## src/rtl/ace_master_ctrl_if.sv

```systemverilog
// ace_master_ctrl_if: single-beat ACE master bus bundle.
// Carries the AR/R/AW/W/B channels plus the RACK/WACK acknowledges.
// Modports:
//   master - the coherent master (ace_master_ctrl) side
//   slave  - the interconnect side
// Handshake rule on every channel: a beat transfers on a rising edge where
// valid and ready are both high. Once valid is raised, it and its payload
// stay unchanged until that transfer. The source never waits for ready
// before raising valid.
interface ace_master_ctrl_if #(
    parameter int ADDR_W = 32,
    parameter int DATA_W = 128,
    parameter int ID_W   = 4
);
    logic              ar_valid;
    logic              ar_ready;
    logic [ADDR_W-1:0] ar_addr;
    logic [ID_W-1:0]   ar_id;
    logic [3:0]        ar_snoop;
    logic [1:0]        ar_domain;

    logic              r_valid;
    logic              r_ready;
    logic [DATA_W-1:0] r_data;
    logic [3:0]        r_resp;
    logic              r_last;

    logic              aw_valid;
    logic              aw_ready;
    logic [ADDR_W-1:0] aw_addr;
    logic [ID_W-1:0]   aw_id;
    logic [2:0]        aw_snoop;
    logic [1:0]        aw_domain;

    logic              w_valid;
    logic              w_ready;
    logic [DATA_W-1:0] w_data;
    logic              w_last;

    logic              b_valid;
    logic              b_ready;
    logic [1:0]        b_resp;

    logic              rack;
    logic              wack;

    modport master (
        output ar_valid, ar_addr, ar_id, ar_snoop, ar_domain,
        input  ar_ready,
        input  r_valid, r_data, r_resp, r_last,
        output r_ready,
        output aw_valid, aw_addr, aw_id, aw_snoop, aw_domain,
        input  aw_ready,
        output w_valid, w_data, w_last,
        input  w_ready,
        input  b_valid, b_resp,
        output b_ready,
        output rack, wack
    );

    modport slave (
        input  ar_valid, ar_addr, ar_id, ar_snoop, ar_domain,
        output ar_ready,
        output r_valid, r_data, r_resp, r_last,
        input  r_ready,
        input  aw_valid, aw_addr, aw_id, aw_snoop, aw_domain,
        output aw_ready,
        input  w_valid, w_data, w_last,
        output w_ready,
        output b_valid, b_resp,
        input  b_ready,
        input  rack, wack
    );
endinterface

```

## src/rtl/ace_master_ctrl.sv

```systemverilog
// ace_master_ctrl: turns cache controller commands into single-beat ACE
// master transactions.
//   read_req    -> ReadShared  (AR, R, RACK)
//   invalid_req -> MakeUnique  (AR, R, RACK, fill_* untouched)
//   write_req   -> WriteBack   (AW+W, B, WACK)
// Ports:
//   clk, rst          clock, asynchronous active-high reset
//   read_req, write_req, invalid_req, req_addr, wb_data
//                     commands from the cache controller, held until ace_ready
//   ace_ready         one-cycle completion pulse (same cycle as rack/wack)
//   fill_data, fill_shared, fill_dirty
//                     data and IsShared/PassDirty captured from ReadShared
//   ace_error         sticky error flag (SLVERR/DECERR or missing r_last)
//   state_dbg         current FSM state
//   bus               ACE master modport
// All bus valid/ready/ack outputs are decoded from registered state, so no
// output depends combinationally on any input.
module ace_master_ctrl #(
    parameter int ADDR_W    = 32,
    parameter int DATA_W    = 128,
    parameter int ID_W      = 4,
    parameter int MASTER_ID = 0
) (
    input  logic              clk,
    input  logic              rst,
    input  logic              read_req,
    input  logic              write_req,
    input  logic              invalid_req,
    input  logic [ADDR_W-1:0] req_addr,
    input  logic [DATA_W-1:0] wb_data,
    output logic              ace_ready,
    output logic [DATA_W-1:0] fill_data,
    output logic              fill_shared,
    output logic              fill_dirty,
    output logic              ace_error,
    output logic [2:0]        state_dbg,
    ace_master_ctrl_if.master bus
);

    localparam logic [2:0] S_IDLE = 3'd0;
    localparam logic [2:0] S_AR   = 3'd1;
    localparam logic [2:0] S_R    = 3'd2;
    localparam logic [2:0] S_AWW  = 3'd3;
    localparam logic [2:0] S_B    = 3'd4;
    localparam logic [2:0] S_ACK  = 3'd5;

    localparam logic [3:0] SNOOP_READ_SHARED = 4'b0001;
    localparam logic [3:0] SNOOP_MAKE_UNIQUE = 4'b1100;
    localparam logic [2:0] SNOOP_WRITE_BACK  = 3'b011;
    localparam logic [1:0] DOMAIN_OUTER      = 2'b10;

    logic [2:0]        state;
    logic [ADDR_W-1:0] addr_q;
    logic [ID_W-1:0]   id_q;
    logic [3:0]        ar_snoop_q;
    logic [2:0]        aw_snoop_q;
    logic [DATA_W-1:0] data_q;
    logic              aw_done;     // AW beat already accepted in this AWW visit
    logic              w_done;      // W beat already accepted in this AWW visit
    logic              is_read;     // selects rack (1) or wack (0) in ACK
    logic              is_mu;       // MakeUnique: R data is not a line fill

    always_ff @(posedge clk or posedge rst) begin
        if (rst) begin
            state       <= S_IDLE;
            addr_q      <= '0;
            id_q        <= '0;
            ar_snoop_q  <= '0;
            aw_snoop_q  <= '0;
            data_q      <= '0;
            aw_done     <= 1'b0;
            w_done      <= 1'b0;
            is_read     <= 1'b0;
            is_mu       <= 1'b0;
            fill_data   <= '0;
            fill_shared <= 1'b0;
            fill_dirty  <= 1'b0;
            ace_error   <= 1'b0;
        end else begin
            case (state)
                S_IDLE: begin
                    // Fixed priority; lower-priority requests stay asserted
                    // by the cache controller and are picked up later.
                    if (write_req) begin
                        addr_q     <= req_addr;
                        data_q     <= wb_data;
                        id_q       <= ID_W'(MASTER_ID);
                        aw_snoop_q <= SNOOP_WRITE_BACK;
                        aw_done    <= 1'b0;
                        w_done     <= 1'b0;
                        is_read    <= 1'b0;
                        is_mu      <= 1'b0;
                        state      <= S_AWW;
                    end else if (invalid_req) begin
                        addr_q     <= req_addr;
                        id_q       <= ID_W'(MASTER_ID);
                        ar_snoop_q <= SNOOP_MAKE_UNIQUE;
                        is_read    <= 1'b1;
                        is_mu      <= 1'b1;
                        state      <= S_AR;
                    end else if (read_req) begin
                        addr_q     <= req_addr;
                        id_q       <= ID_W'(MASTER_ID);
                        ar_snoop_q <= SNOOP_READ_SHARED;
                        is_read    <= 1'b1;
                        is_mu      <= 1'b0;
                        state      <= S_AR;
                    end
                end
                S_AR: begin
                    if (bus.ar_ready) begin
                        state <= S_R;
                    end
                end
                S_R: begin
                    if (bus.r_valid) begin
                        if (!is_mu) begin
                            fill_data   <= bus.r_data;
                            fill_shared <= bus.r_resp[3];
                            fill_dirty  <= bus.r_resp[2];
                        end
                        if (bus.r_resp[1:0] >= 2'd2 || !bus.r_last) begin
                            ace_error <= 1'b1;
                        end
                        state <= S_ACK;
                    end
                end
                S_AWW: begin
                    if (bus.aw_valid && bus.aw_ready) begin
                        aw_done <= 1'b1;
                    end
                    if (bus.w_valid && bus.w_ready) begin
                        w_done <= 1'b1;
                    end
                    // Leave once both beats are accepted, counting a
                    // handshake happening in this very cycle.
                    if ((aw_done || bus.aw_ready) && (w_done || bus.w_ready)) begin
                        state <= S_B;
                    end
                end
                S_B: begin
                    if (bus.b_valid) begin
                        if (bus.b_resp >= 2'd2) begin
                            ace_error <= 1'b1;
                        end
                        state <= S_ACK;
                    end
                end
                S_ACK: begin
                    state <= S_IDLE;
                end
                default: begin
                    state <= S_IDLE;
                end
            endcase
        end
    end

    assign bus.ar_valid  = (state == S_AR);
    assign bus.ar_addr   = addr_q;
    assign bus.ar_id     = id_q;
    assign bus.ar_snoop  = ar_snoop_q;
    assign bus.ar_domain = DOMAIN_OUTER;

    assign bus.r_ready   = (state == S_R);

    assign bus.aw_valid  = (state == S_AWW) && !aw_done;
    assign bus.aw_addr   = addr_q;
    assign bus.aw_id     = id_q;
    assign bus.aw_snoop  = aw_snoop_q;
    assign bus.aw_domain = DOMAIN_OUTER;

    // Single-beat writes: the only W beat is always the last one.
    assign bus.w_valid   = (state == S_AWW) && !w_done;
    assign bus.w_last    = (state == S_AWW) && !w_done;
    assign bus.w_data    = data_q;

    assign bus.b_ready   = (state == S_B);

    assign bus.rack      = (state == S_ACK) && is_read;
    assign bus.wack      = (state == S_ACK) && !is_read;
    assign ace_ready     = (state == S_ACK);
    assign state_dbg     = state;

endmodule
```

## src/flat_wrapper.sv

```systemverilog
// flat-port wrapper written by rule: the top's interface ports become plain ports
module ace_master_ctrl_flat 
#(
    parameter int ADDR_W    = 32,
    parameter int DATA_W    = 128,
    parameter int ID_W      = 4,
    parameter int MASTER_ID = 0
)
  (clk, rst, read_req, write_req, invalid_req, req_addr, wb_data, ace_ready, fill_data, fill_shared, fill_dirty, ace_error, state_dbg, bus_ar_valid, bus_ar_addr, bus_ar_id, bus_ar_snoop, bus_ar_domain, bus_ar_ready, bus_r_valid, bus_r_data, bus_r_resp, bus_r_last, bus_r_ready, bus_aw_valid, bus_aw_addr, bus_aw_id, bus_aw_snoop, bus_aw_domain, bus_aw_ready, bus_w_valid, bus_w_data, bus_w_last, bus_w_ready, bus_b_valid, bus_b_resp, bus_b_ready, bus_rack, bus_wack);
  ace_master_ctrl_if #(.ADDR_W(ADDR_W), .DATA_W(DATA_W), .ID_W(ID_W)) bus_i ();
  input  logic clk;
  input  logic rst;
  input  logic read_req;
  input  logic write_req;
  input  logic invalid_req;
  input  logic [ADDR_W-1:0] req_addr;
  input  logic [DATA_W-1:0] wb_data;
  output logic ace_ready;
  output logic [DATA_W-1:0] fill_data;
  output logic fill_shared;
  output logic fill_dirty;
  output logic ace_error;
  output logic [2:0] state_dbg;
  output wire logic [$bits(bus_i.ar_valid)-1:0] bus_ar_valid;
  output wire logic [$bits(bus_i.ar_addr)-1:0] bus_ar_addr;
  output wire logic [$bits(bus_i.ar_id)-1:0] bus_ar_id;
  output wire logic [$bits(bus_i.ar_snoop)-1:0] bus_ar_snoop;
  output wire logic [$bits(bus_i.ar_domain)-1:0] bus_ar_domain;
  input wire logic [$bits(bus_i.ar_ready)-1:0] bus_ar_ready;
  input wire logic [$bits(bus_i.r_valid)-1:0] bus_r_valid;
  input wire logic [$bits(bus_i.r_data)-1:0] bus_r_data;
  input wire logic [$bits(bus_i.r_resp)-1:0] bus_r_resp;
  input wire logic [$bits(bus_i.r_last)-1:0] bus_r_last;
  output wire logic [$bits(bus_i.r_ready)-1:0] bus_r_ready;
  output wire logic [$bits(bus_i.aw_valid)-1:0] bus_aw_valid;
  output wire logic [$bits(bus_i.aw_addr)-1:0] bus_aw_addr;
  output wire logic [$bits(bus_i.aw_id)-1:0] bus_aw_id;
  output wire logic [$bits(bus_i.aw_snoop)-1:0] bus_aw_snoop;
  output wire logic [$bits(bus_i.aw_domain)-1:0] bus_aw_domain;
  input wire logic [$bits(bus_i.aw_ready)-1:0] bus_aw_ready;
  output wire logic [$bits(bus_i.w_valid)-1:0] bus_w_valid;
  output wire logic [$bits(bus_i.w_data)-1:0] bus_w_data;
  output wire logic [$bits(bus_i.w_last)-1:0] bus_w_last;
  input wire logic [$bits(bus_i.w_ready)-1:0] bus_w_ready;
  input wire logic [$bits(bus_i.b_valid)-1:0] bus_b_valid;
  input wire logic [$bits(bus_i.b_resp)-1:0] bus_b_resp;
  output wire logic [$bits(bus_i.b_ready)-1:0] bus_b_ready;
  output wire logic [$bits(bus_i.rack)-1:0] bus_rack;
  output wire logic [$bits(bus_i.wack)-1:0] bus_wack;
  assign bus_ar_valid = bus_i.ar_valid;
  assign bus_ar_addr = bus_i.ar_addr;
  assign bus_ar_id = bus_i.ar_id;
  assign bus_ar_snoop = bus_i.ar_snoop;
  assign bus_ar_domain = bus_i.ar_domain;
  assign bus_i.ar_ready = bus_ar_ready;
  assign bus_i.r_valid = bus_r_valid;
  assign bus_i.r_data = bus_r_data;
  assign bus_i.r_resp = bus_r_resp;
  assign bus_i.r_last = bus_r_last;
  assign bus_r_ready = bus_i.r_ready;
  assign bus_aw_valid = bus_i.aw_valid;
  assign bus_aw_addr = bus_i.aw_addr;
  assign bus_aw_id = bus_i.aw_id;
  assign bus_aw_snoop = bus_i.aw_snoop;
  assign bus_aw_domain = bus_i.aw_domain;
  assign bus_i.aw_ready = bus_aw_ready;
  assign bus_w_valid = bus_i.w_valid;
  assign bus_w_data = bus_i.w_data;
  assign bus_w_last = bus_i.w_last;
  assign bus_i.w_ready = bus_w_ready;
  assign bus_i.b_valid = bus_b_valid;
  assign bus_i.b_resp = bus_b_resp;
  assign bus_b_ready = bus_i.b_ready;
  assign bus_rack = bus_i.rack;
  assign bus_wack = bus_i.wack;
  ace_master_ctrl #(.ADDR_W(ADDR_W), .DATA_W(DATA_W), .ID_W(ID_W), .MASTER_ID(MASTER_ID)) u_core (.clk(clk), .rst(rst), .read_req(read_req), .write_req(write_req), .invalid_req(invalid_req), .req_addr(req_addr), .wb_data(wb_data), .ace_ready(ace_ready), .fill_data(fill_data), .fill_shared(fill_shared), .fill_dirty(fill_dirty), .ace_error(ace_error), .state_dbg(state_dbg), .bus(bus_i));
endmodule
```

## config.mk

```make
export PLATFORM = asap7
export DESIGN_NAME = ace_master_ctrl_flat
export DESIGN_NICKNAME = d
export VERILOG_FILES = /design/src/rtl/ace_master_ctrl_if.sv /design/src/rtl/ace_master_ctrl.sv /design/src/flat_wrapper.sv
export SDC_FILE = /design/constraint.sdc
export NUM_CORES = 1
export LEC_CHECK = 0
export ABC_AREA = 1
export BUFFER_PORTS_ARGS = -buffer_cell BUFx2_ASAP7_75t_R
export CAP_MARGIN = 30
export CORE_MARGIN = 1.2
export CORE_UTILIZATION = 50
export CORNER = TC
export DETAILED_ROUTE_END_ITERATION = 16
export HOLD_SLACK_MARGIN = 15.0
export PLACE_DENSITY = 0.83
export SLEW_MARGIN = 20
export SYNTH_ARGS = -nofsm -noshare
export SYNTH_HDL_FRONTEND = slang
export SYNTH_SLANG_ARGS = --single-unit
```

## constraint.sdc

```tcl
# times in ps, capacitances in fF
create_clock -name clk -period 1440 [get_ports clk]
set_input_delay 288 -clock clk [delete_from_list [all_inputs] [get_ports clk]]
set_output_delay 288 -clock clk [all_outputs]
set_load 1 [all_outputs]
```

### Yosys cells after proc, flatten, opt, wreduce, memory -nomap -nowiden

Cells that the tools add are included.

| word-level totals | value |
|---|---|
| register bits after elaboration | 307 |
| latch bits | 0 |
| memory bits (writable) | 0 |
| ROM bits | 0 |
| bits of input ports | 305 |
| output and inout bits | 354 |
| word-level logic and storage cells | 92 |
| memories | 0 |

| operators by class | value |
|---|---|
| add/sub/neg operators | 0 |
| multiply operators | 0 |
| divide/modulo/power cells | 0 |
| magnitude comparators | 2 |
| equal/unequal tests | 15 |
| shift operators | 0 |
| mux-type cells | 32 |
| bitwise gates (word level) | 2 |
| reductions and logical operators | 27 |

Operators by type and width:

| cell | count |
|---|---|
| 2-to-1 mux 32 bit | 3 |
| 2-to-1 mux 3 bit | 7 |
| 2-to-1 mux 4 bit | 5 |
| case mux 3 bit (5 select lines) | 1 |
| 2-to-1 mux 1 bit | 13 |
| != test 2 x 1 -> 1 bit (second input constant) | 6 |
| AND reduction 3 bit | 4 |
| AND reduction 5 bit | 2 |
| logical AND 1 bit | 7 |
| == test 3 x 2 -> 1 bit (second input constant) | 2 |
| == test 3 bit (second input constant) | 2 |
| != test 2 bit (second input constant) | 3 |
| case mux 1 bit (2 select lines) | 3 |
| nonzero test 2 bit | 3 |
| >= comparator 2 bit (second input constant) | 2 |
| logical NOT 1 bit | 4 |
| != test 4 bit (second input constant) | 1 |
| AND reduction 2 bit | 2 |
| == test 3 x 1 -> 1 bit (second input constant) | 1 |
| logical NOT 3 bit | 1 |
| logical OR 1 bit | 3 |
| nonzero test 3 bit | 1 |
| NOT 1 bit | 2 |

### Longest topological paths before layout

Gate-level depths: netlist of run 1.

| logic depth | value |
|---|---|
| depth in word-level cells | 5 |
| mapped depth | 9 |
| mapped depth without buffers | 8 |

### Worst setup path before layout of run 1

No wires, ideal clock.

| path | value |
|---|---|
| kind | flip-flop to output port |
| start point | register u_core.state[0], in the netlist u_core.state_dbg[0] |
| end point | output bus_w_valid |
| arrival | 182.5 ps |
| data required time | 1152.0 ps |
| setup slack | 969.5 ps |
| cell stages (with the launch flop) | 5 |
| cells stage by stage | DFFASRHQNx1 > INVx1 > NAND3x1 > NOR2x1 > BUFx2 |

| between the ends | value |
|---|---|
| cells in the longest elaborated chain, start to end | 2 |

RTL lines:

| element | line | RTL |
|---|---|---|
| start, declared | ace_master_ctrl.sv:52 | `logic [2:0] state;` |
| start signal, assigned | ace_master_ctrl.sv:65 | `state <= S_IDLE;` |
| start signal, assigned | ace_master_ctrl.sv:93 | `state <= S_AWW;` |
| start signal, assigned | ace_master_ctrl.sv:100 | `state <= S_AR;` |
| == test 3 x 2 -> 1 bit | n/a |  |
| logical AND 1 bit | n/a |  |
| end, declared | flat_wrapper.sv:41 | `output wire logic [$bits(bus_i.w_valid)-1:0] bus_w_valid;` |

Every way passes these cells.

### Final worst setup path of run 1

| path | value |
|---|---|
| start point | input bus_r_valid |
| end point | register u_core.fill_data[55] |

| between the ends | value |
|---|---|
| cells in the longest elaborated chain, start to end | 1 |

RTL lines:

| element | line | RTL |
|---|---|---|
| start, declared | flat_wrapper.sv:30 | `input wire logic [$bits(bus_i.r_valid)-1:0] bus_r_valid;` |
| AND reduction 3 bit (no source line) | n/a |  |
| end signal, assigned | ace_master_ctrl.sv:118 | `fill_data <= bus.r_data;` |
| end, declared | ace_master_ctrl.sv:32 | `output logic [DATA_W-1:0] fill_data,` |

Every way passes these cells.
A chain may end at the register's enable or synchronous reset.

==> reports/summary.txt, run 1 <==
CP required = 1514 ps
Max-Cap Viols = 0
Crit. Startpoint = bus_r_valid
Avg WL per Cell = 2.33 µm
Via/cell ratio = 6.44
Detail Placement HPWL = 4270 µm
Effective utilization at floorplan = 51.0%
Maximum clock skew at final layout = 6.29 ps
Die X = 22.2 µm
First-pass GRT wire length = 8120 µm
Share of the synthesized area in the top cell type = 58.4%
Max incr delay on CP = 87 ps
Core area = 383 µm²
HP Class = reg -> reg
Setup Fix Bufs, Post-CTS = 0
Crit path DAT = 717 ps
DRT antenna net count = 0
Yosys top cell by area = DFFASRHQNx1
Total Nets Final = 2556
Pre-CTS setup slack = 825 ps
Reg2reg setup slack = 843 ps
Crit path max-delay cell type = BUFx10
Die footprint = 492 µm²
Clock Latency Late Sink = 96 ps
P&R area growth vs syn = 33.9%
Fin Setup TNS = 0 ps
Setup CP Type = in -> reg
Htree depth = 2
Max-slew headroom = 2.62%
Routed WL = 5640 µm
Cell Chain, Critical Path = BUFx2, AND3x1, BUFx6f, BUFx10, BUFx24, NOR2x1, AO21x1
Pwr Density = 4730 mW/mm²
CP Capture Type = flop
Worst vdd ir = 1350 µV
Seq/Total Area, Yosys = 58.4%
Share of cells above drive strength 1 = 32.1%
Hold path start = u_core.ace_error$_DFFE_PP0P_
RSZ-0062 raised after global routing = no
Worst-path clk slew = 15 ps
Status = finished clean
CP startpoint kind = input pin
Vias in the first global route = 14800
Grt ovf = 0
Worst R2R Path Depth = 8
Pre-antenna DRT Iters = 4
Worst Hold Slack = 56.8 ps
Die height = 22.2 µm
I/O pin count = 659
Pin count of the biggest net entering global routing = 155
Top cells by area, synth = DFFASRHQNx1 58%, AO21x1 13%, AND3x1 7.3%
CTS resizes = 0
RD Place Congestion = 0.604
Worst-path fanout max = 107
Final setup vio count = 0
Commonest non-fill, non-tap cell in the layout = BUFx2
Lkg Pwr = 170 nW
Clock sink total = 301
Synth cell types = 24
Detailed-route via count = 15600
Fmax = 1.55 GHz
Clock root buffer = BUFx4
Final Cycle Share = 44.7%
Util after Layout = 68.3%
Syn Area/Cell = 0.142 µm²
PortBufs = 642
Final worst setup slack = 797 ps
Worst Max-Slew Pin Slew = 312 ps
CTS tree = done
Cells after Synth = 1373
Commonest non-fill, non-tap cells in the layout = 653 x BUFx2, 307 x INVx1, 303 x TIEHIx1
Antenna Cells = 0
Total GRT Usage = 13.2%
Max Root-Sink Buffers = 3
Syn Std Cell Area = 195 µm²
Final Hold Fails = 0
Hold path depth = 1
FF+latch count, synth = 301
Pins Over Slew Limit = 0
Cts hold-fix bufs = 0
# DRC = 0
Synth Warn # = 1
Min cycle time layout = 643 ps
Total CTS buffers = 37
R2r startpoint = u_core.state_dbg[2]$_DFFE_PP0P_
Rows = 72
Iter 0 DRT Violations = 452
[path summary, 6_finish.rpt]
kind,end
min,u_core.ace_error$_DFFE_PP0P_
max,u_core.fill_data[55]$_DFFE_PP0P_
max reg2reg,u_core.fill_data[55]$_DFFE_PP0P_
min reg2reg,u_core.ace_error$_DFFE_PP0P_
min in group asynchronous,u_core.bus.w_data[44]$_DFFE_PP0P_
max in group asynchronous,u_core.fill_data[84]$_DFFE_PP0P_
[stage by stage]
stage	total power [mW]	instances	area, µm²
floorplan	0.839	1686	209
global placement	1.01	2351	250
detailed placement	1.02	2351	250
CTS	1.23	2416	260
global route	1.28	2421	262
finish	1.24	2421	262
[cells in the mapped netlist]
cell         instances
BUFx3               32
NOR2x2               1
AO22x1               2
AND2x2               2
DFFASRHQNx1        301
AO31x2               1
NAND2x1              9
INVx1              308
BUFx6f               1
AND3x1             163
AO21x1             294
BUFx2               90
BUFx12f              8
OAI21x1              5
TIEHIx1              1
AND4x1               1
TIELOx1              1
NOR3x1               3
INVx2                1
OA21x2               1
NAND3x1              3
NAND2x2              2
NOR2x1             142
AOI21x1              1
[critical path, delay by kind of cell]
kind                   cells  cell delay, ps
AOI/OAI and AO/OA          1              23
buffers and inverters      4             194
and+or+nand+nor            2              50
[flip-flops by register name, summed over array words and instances (netlist names)]
signal and count:
u_core.fill_data 128, u_core.is_read 1, u_core.fill_shared 1, u_core.aw_done 1
u_core.bus.w_data 128, u_core.ace_error 1, u_core.state_dbg 3, u_core.w_done 1
u_core.bus.ar_addr 32, u_core.fill_dirty 1, u_core.bus.ar_snoop 2, u_core.is_mu 1
u_core.bus.aw_snoop 1
[layer usage]
layer | global-route usage (%) | part of all wire [%] | wire length, µm | vias up
M5 | 6.80 | 9.0 | 505 | 2
M2 | 25.6 | 27 | 1500 | 7984
M6 | 0 | 0.053 | 3 | 0
M7 | 0 | 0 | 0 | -
M1 | - | - | - | 5620
M3 | 23.0 | 41 | 2340 | 1569
M4 | 10.7 | 23 | 1290 | 405
[where the power goes]
| part | switching [mW] | internal (mW) | total (mW) |
|---|---|---|---|
| sequential | 0.0640 | 0.415 | 0.479 |
| clock | 0.0872 | 0.124 | 0.211 |
| combinational | 0.271 | 0.276 | 0.547 |
| total | 0.423 | 0.815 | 1.24 |
[layout make-up]
class	count	area, µm²
sequential	301	114
clock buffer	63	9.52
tap	144	4.20
fill	1773	121
timing repair buffer	657	50.2
multi-input combinational	630	56.2
tie	315	13.8
clock inverter	2	0.146
inverter	309	13.6
[logic make-up (layout without fill, tap and decap cells)]
kind of cell,after synthesis,count (layout),synth area share [%]
buffers and inverters,440,1031,12.9
flip-flops,301,301,58.4
AO/OA/AOI/OAI,304,304,13.8
AND/OR/NAND/NOR,326,326,14.9
other,2,315,0.0447
No activity file was read; power rests on OpenSTA's default activity.
==> run 2: changes to the inputs <==
Settings changed: ABC_AREA 1 to 0, CORE_UTILIZATION 50 to 45, PLACE_DENSITY 0.83 to 0.79.
Clock period 1440 ps to 549 ps, I/O delays scaled along.
==> run 2 against run 1 <==
  * Final cell count decreased by 0.21%
  * Critical path type is now reg -> out
  * Register-to-register slack got worse by 690 ps
  * Global-route usage decreased by 1.6 points
  * Clock skew is 0.60 ps higher
  * Largest cell class unchanged
  * Worst hold slack got worse by 27 ps
  * First-iteration DRC count fell by 21%
  * Cell area increased by 0.66%
  * Largest power group unchanged
==> reports/summary.txt, run 2 <==
Status = finished clean
Syn Area/Cell = 0.145 µm² (+2.2%)
Yosys top cell by area = DFFASRHQNx1
Fin Setup TNS = 0 ps (unchanged)
Dpl cells = 2351 (unchanged)
CP startpoint kind = flop
CP Capture Type = output pin
Worst Max-Slew Pin Slew = 251 ps (-60.3 ps)
Antenna Cells = 0 (unchanged)
Non-Filler Instances = 2416 (-0.21%)
Placement Cell Area = 254 µm² (+1.6%)
Final setup vio count = 0 (unchanged)
Pre-CTS setup slack = 171 ps (-653 ps)
Seq/Total Area, Yosys = 58.0% (-0.34 points)
Commonest non-fill, non-tap cell in the layout = BUFx2
Htree depth = 2 (unchanged)
CP delay by family, top = flip-flops
Final worst setup slack = 143 ps (-653 ps)
CP required = 439 ps (-1074 ps)
Total GRT Usage = 11.6% (-1.6 points)
PortBufs = 642 (unchanged)
Rows = 76 (+5.6%)
Routed WL = 5370 µm (-4.7%)
Via/cell ratio = 6.21 (-3.5%)
Clock sink total = 301 (unchanged)
Detail Placement HPWL = 4200 µm (-1.6%)
Setup Fix Bufs, Post-CTS = 0 (unchanged)
Top cells by count, synth = 305 x INVx1, 301 x DFFASRHQNx1, 295 x OA21x2, 133 x NAND2x1, 128 x OR2x2
I/O pin count = 659 (unchanged)
Cell Chain, Critical Path = INVx1, AND3x1, AND2x2, BUFx2
Effective utilization at floorplan = 46.0% (-5.0 points)
CTS resizes = 0 (unchanged)
Util after Layout = 61.6% (-6.7 points)
Pin count of the biggest net entering global routing = 131 (-15%)
Detailed-route via count = 15000 (-3.7%)
Avg WL per Cell = 2.22 µm (-4.5%)
Cells after Synth = 1352 (-1.5%)
Share of cells above drive strength 1 = 50.9% (+19 points)
Total Nets Final = 2544 (-0.47%)
Top cells by area, synth = DFFASRHQNx1 58%, OA21x2 15%, INVx1 6.8%
Setup CP Type = reg -> out
Maximum clock skew at final layout = 6.88 ps (+0.596 ps)
FF+latch count, synth = 301 (unchanged)
Max-Cap Viols = 0 (unchanged)
Pwr Density = 12700 mW/mm² (+170%)
CTS tree = done
Final Hold Fails = 0 (unchanged)
Die footprint = 543 µm² (+10%)
Max incr delay on CP = 80 ps (-7 ps)
Die X = 23.3 µm (+5.1%)
Cts hold-fix bufs = 0 (unchanged)
Share of the synthesized area in the top cell type = 58.0% (-0.34 points)
Final Cycle Share = 73.9%
Max Root-Sink Buffers = 3 (unchanged)
Most frequent cell after synthesis = INVx1
Crit path max-delay cell type = DFFASRHQNx1
Synth cell types = 27 (+13%)
HP Class = in -> async
Commonest non-fill, non-tap cells in the layout = 656 x BUFx2, 304 x INVx1, 303 x TIEHIx1
Clock Latency Late Sink = 98 ps (+2 ps)
Iter 0 DRT Violations = 358 (-21%)
Worst vdd ir = 4080 µV (+200%)
Pins Over Slew Limit = 0 (unchanged)
Die height = 23.3 µm (+5.1%)
Total CTS buffers = 37 (unchanged)
Crit path DAT = 296 ps (-421 ps)
RD Place Congestion = 0.581 (-3.8%)
Fmax = 2.47 GHz
Synth Warn # = 1 (unchanged)
Worst-path fanout max = 7 (-93%)
Worst path buffer plus inverter count = 2 (-2)
Core area = 428 µm² (+12%)
Clock root buffer = BUFx4
Vias in the first global route = 14400 (-2.6%)
Top FF cell, synth = DFFASRHQNx1
Min cycle time layout = 406 ps
RSZ-0062 raised after global routing = no
Lkg Pwr = 191 nW (+12%)
# DRC = 0 (unchanged)
FFs w/ async S/R, synth = 100% (unchanged)
DRT antenna net count = 0 (unchanged)
Max-slew headroom = 21.5% (+19 points)
Syn Std Cell Area = 197 µm² (+0.59%)
Worst-path clk slew = 16 ps (about the same)
Design area = 263 µm² (+0.66%)
First-pass GRT wire length = 7960 µm (-1.9%)
P&R area growth vs syn = 34.0% (about the same)
Grt ovf = 0 (unchanged)
Pre-antenna DRT Iters = 4 (unchanged)
[run 2: cells by family (layout without fill, tap and decap cells)]
logic type | Yosys count | in the layout | synth area share (%)
compound gates | 341 | 341 | 17.6
buf+inv | 427 | 1026 | 11.7
flops | 301 | 301 | 58.0
other cells | 2 | 315 | 0.0445
simple gates | 281 | 281 | 12.7
[run 2: worst paths after layout]
path                                                 endpoint  slack (ps)  cells past startpoint                          startpoint
max                                               bus_w_valid         143                      4     u_core.state_dbg[0]$_DFFE_PP0P_
min                          u_core.fill_data[86]$_DFFE_PP0P_          30                      2                                 rst
max reg2reg                 u_core.bus.w_data[76]$_DFFE_PP0P_         153                      6     u_core.state_dbg[2]$_DFFE_PP0P_
min reg2reg                u_core.bus.ar_snoop[2]$_DFFE_PP0P_          59                      1  u_core.bus.ar_snoop[2]$_DFFE_PP0P_
max in group asynchronous   u_core.bus.w_data[67]$_DFFE_PP0P_         311                      3                                 rst
min in group clk                 u_core.ace_error$_DFFE_PP0P_          33                      3                       bus_b_resp[1]
[run 2: final cells by class]
type,instances,area (µm²)
clock inverters,3,0.219
well taps,152,4.43
tie cells,315,13.8
inverters,307,13.6
fillers,2136,164
flip-flops and latches,301,114
clock buffers,61,9.00
repair buffers,655,48.9
multi-input cells,622,59.5
[run 2: per-layer routing]
metal | vias to the layer above | track usage (%) | part of all wire [%] | wire, µm
M1 | 5473 | - | - | -
M2 | 7793 | 22.9 | 28 | 1530
M3 | 1315 | 20.3 | 41 | 2220
M4 | 414 | 8.52 | 20 | 1060
M5 | 2 | 6.59 | 10 | 562
M6 | 2 | 0 | 0 | 0
M7 | - | 0 | 0 | 0
[run 2: power breakdown]
| group | switching [mW] | internal [mW] |
|---|---|---|
| Clock | 0.228 | 0.306 |
| Combinational | 0.683 | 0.832 |
| Sequential | 0.153 | 1.13 |
[run 2: stage by stage]
step / hold WS [ps] / total power, mW
3_5_place_dp: 57.8 / 2.81
5_1_grt: 23.2 / 3.46
2_1_floorplan: 53.7 / 2.33
3_3_place_gp: 57.3 / 2.79
4_1_cts: 27.0 / 3.34
6_report: 30.2 / 3.33
==> run 3: changes to the inputs <==
Settings changed: CORE_UTILIZATION 45 to 50, PLACE_DENSITY 0.79 to 0.83.
Clock period 549 ps to 405 ps, I/O delays scaled along.
==> run 3 against run 2 <==
  * Final cell count increased by 10%
  * Die area down 9.0%
  * Via count grew 14%
  * Flip-flop and latch count unchanged
  * Sequential share of layout area fell by 2.9 points
  * Critical path type unchanged
  * Largest power group unchanged
==> reports/summary.txt, run 3 (synthesized netlist as in run 2, its figures left out) <==
Max-slew headroom = 47.7% (+26 points)
CP required = 324 ps (-115 ps)
Die height = 22.2 µm (-4.6%)
Avg WL per Cell = 2.31 µm (+4.1%)
Maximum clock skew at final layout = 5.83 ps (-1.05 ps)
Commonest non-fill, non-tap cells in the layout = 906 x BUFx2, 304 x INVx1, 303 x TIEHIx1
M3 WL = 2890 µm (+30%)
Grt ovf = 0 (unchanged)
Crit path DAT = 295 ps (about the same)
Detail Placement HPWL = 4400 µm (+4.7%)
RD Place Congestion = 0.596 (+2.6%)
Worst vdd ir = 4270 µV (+4.8%)
Hold path start = wb_data[23]
CTS tree = done
Total GRT Usage = 14.2% (+2.6 points)
Total Nets Final = 2802 (+10%)
Status = finished clean
Effective utilization at floorplan = 51.2% (+5.2 points)
Detailed-route via count = 17100 (+14%)
Share of cells above drive strength 1 = 55.9% (+5.0 points)
Dpl cells = 2355 (+0.17%)
Fmax = 2.66 GHz
Pwr Density = 16300 mW/mm² (+29%)
Placement Cell Area = 255 µm² (+0.55%)
Clock Latency Late Sink = 95 ps (-3 ps)
Final Hold Fails = 0 (unchanged)
Die X = 22.2 µm (-4.6%)
Htree depth = 2 (unchanged)
Antenna Cells = 0 (unchanged)
Final Cycle Share = 92.7%
Setup CP Type = reg -> out
Fin Setup TNS = 0 ps (unchanged)
Lkg Pwr = 210 nW (+10%)
R2r startpoint = u_core.state_dbg[1]$_DFFE_PP0P_
CP Capture Type = output pin
Worst-path clk slew = 17 ps (about the same)
Max Root-Sink Buffers = 3 (unchanged)
Core area = 384 µm² (-10%)
First-pass GRT wire length = 9000 µm (+13%)
M2 wire length = 1670 µm (+9.4%)
Final setup vio count = 0 (unchanged)
Pre-antenna DRT Iters = 4 (unchanged)
Non-Filler Instances = 2664 (+10%)
WHS Endpoint = u_core.bus.w_data[23]$_DFFE_PP0P_
Reg2reg setup slack = 30 ps (-122 ps)
Pins Over Slew Limit = 0 (unchanged)
Worst-path fanout max = 7 (unchanged)
HP Class = in -> reg
Hold path depth = 3
Pin count of the biggest net entering global routing = 127 (-3.1%)
Commonest non-fill, non-tap cell in the layout = BUFx2
Design area = 282 µm² (+7.1%)
I/O pin count = 659 (unchanged)
Clock root buffer = BUFx4
Max incr delay on CP = 92 ps (+12 ps)
P&R area growth vs syn = 43.5%
Max-Cap Viols = 0 (unchanged)
Worst R2R Path Depth = 6 (unchanged)
WL M4 = 1090 µm (+2.8%)
Rows = 72 (-5.3%)
Iter 0 DRT Violations = 437 (+22%)
Total CTS buffers = 36 (-2.7%)
DRT antenna net count = 0 (unchanged)
Util after Layout = 73.5% (+12 points)
Routed WL = 6160 µm (+15%)
PortBufs = 642 (unchanged)
Via/cell ratio = 6.42 (+3.5%)
Crit path max-delay cell type = DFFASRHQNx1
Clock sink total = 301 (unchanged)
# DRC = 0 (unchanged)
Vias in the first global route = 15900 (+11%)
Die footprint = 494 µm² (-9.0%)
Worst Max-Slew Pin Slew = 167 ps (-84.1 ps)
FF-to-FF End = u_core.fill_data[115]$_DFFE_PP0P_
CP startpoint kind = flop
Min cycle time layout = 376 ps
RSZ-0062 raised after global routing = no
Cell Chain, Critical Path = INVx5, AND3x1, AND2x2, BUFx2
==> run 3: critical path: cells and delay by family (launching register included) <==
kind / cells / cell delay, ps
flip-flops: 1 / 92
buffers and inverters: 2 / 41
AND/OR/NAND/NOR: 2 / 65
==> run 3: where the power goes <==
group	internal, mW	total [mW]	leakage, nW	switching, mW
combinational	1.17	2.16	141	0.990
clock	0.388	0.691	11.1	0.302
sequential	1.53	1.75	57.2	0.215
==> run 3: what timing repair did <==
action / CTS / global route
setup buffers: 0 / 0
resized for setup: 0 / 0
hold buffers: 170 / 77
endpoints found under the hold margin: 183 / 85
==> run 3: final cells by class <==
class | count | area (µm²)
fillers | 1510 | 102
repair buffers | 914 | 68.5
clock buffers | 61 | 8.60
well taps | 144 | 4.20
inverters | 307 | 13.6
tie cells | 315 | 13.8
flip-flops and latches | 301 | 114
multi-input cells | 622 | 59.5
==> run 3: routing by layer <==
metal	part of all wire [%]	track usage, %	vias to the layer above
M2	27	27.1	8759
M7	0.049	0	-
M5	8.2	7.98	2
M3	47	27.1	1907
M6	0	0	2
M4	18	8.40	456
M1	-	-	5986
==> run 3: per-stage QoR <==
step                hold slack [ps]  worst slack (ps)  power (mW)
finish                         21.8              29.4        4.59
global route                   14.5              12.2        4.74
CTS                            15.9              26.8        4.55
detailed placement             57.2              74.4        3.83
global placement               55.7              81.7        3.80
floorplan                      53.7              56.5        3.15
==> run 3: how the worst max path moves through the flow <==
stage | cells past startpoint | startpoint | end | slack [ps]
floorplan | 1 | rst | u_core.ace_error$_DFFE_PP0P_ | 57
global placement | 6 | u_core.state_dbg[1]$_DFFE_PP0P_ | u_core.fill_data[45]$_DFFE_PP0P_ | 82
detailed placement | 6 | u_core.state_dbg[1]$_DFFE_PP0P_ | u_core.fill_data[116]$_DFFE_PP0P_ | 74
CTS | 4 | u_core.state_dbg[1]$_DFFE_PP0P_ | bus_w_last | 27
global route | 4 | u_core.state_dbg[1]$_DFFE_PP0P_ | bus_w_last | 12
finish | 4 | u_core.state_dbg[1]$_DFFE_PP0P_ | bus_w_valid | 29
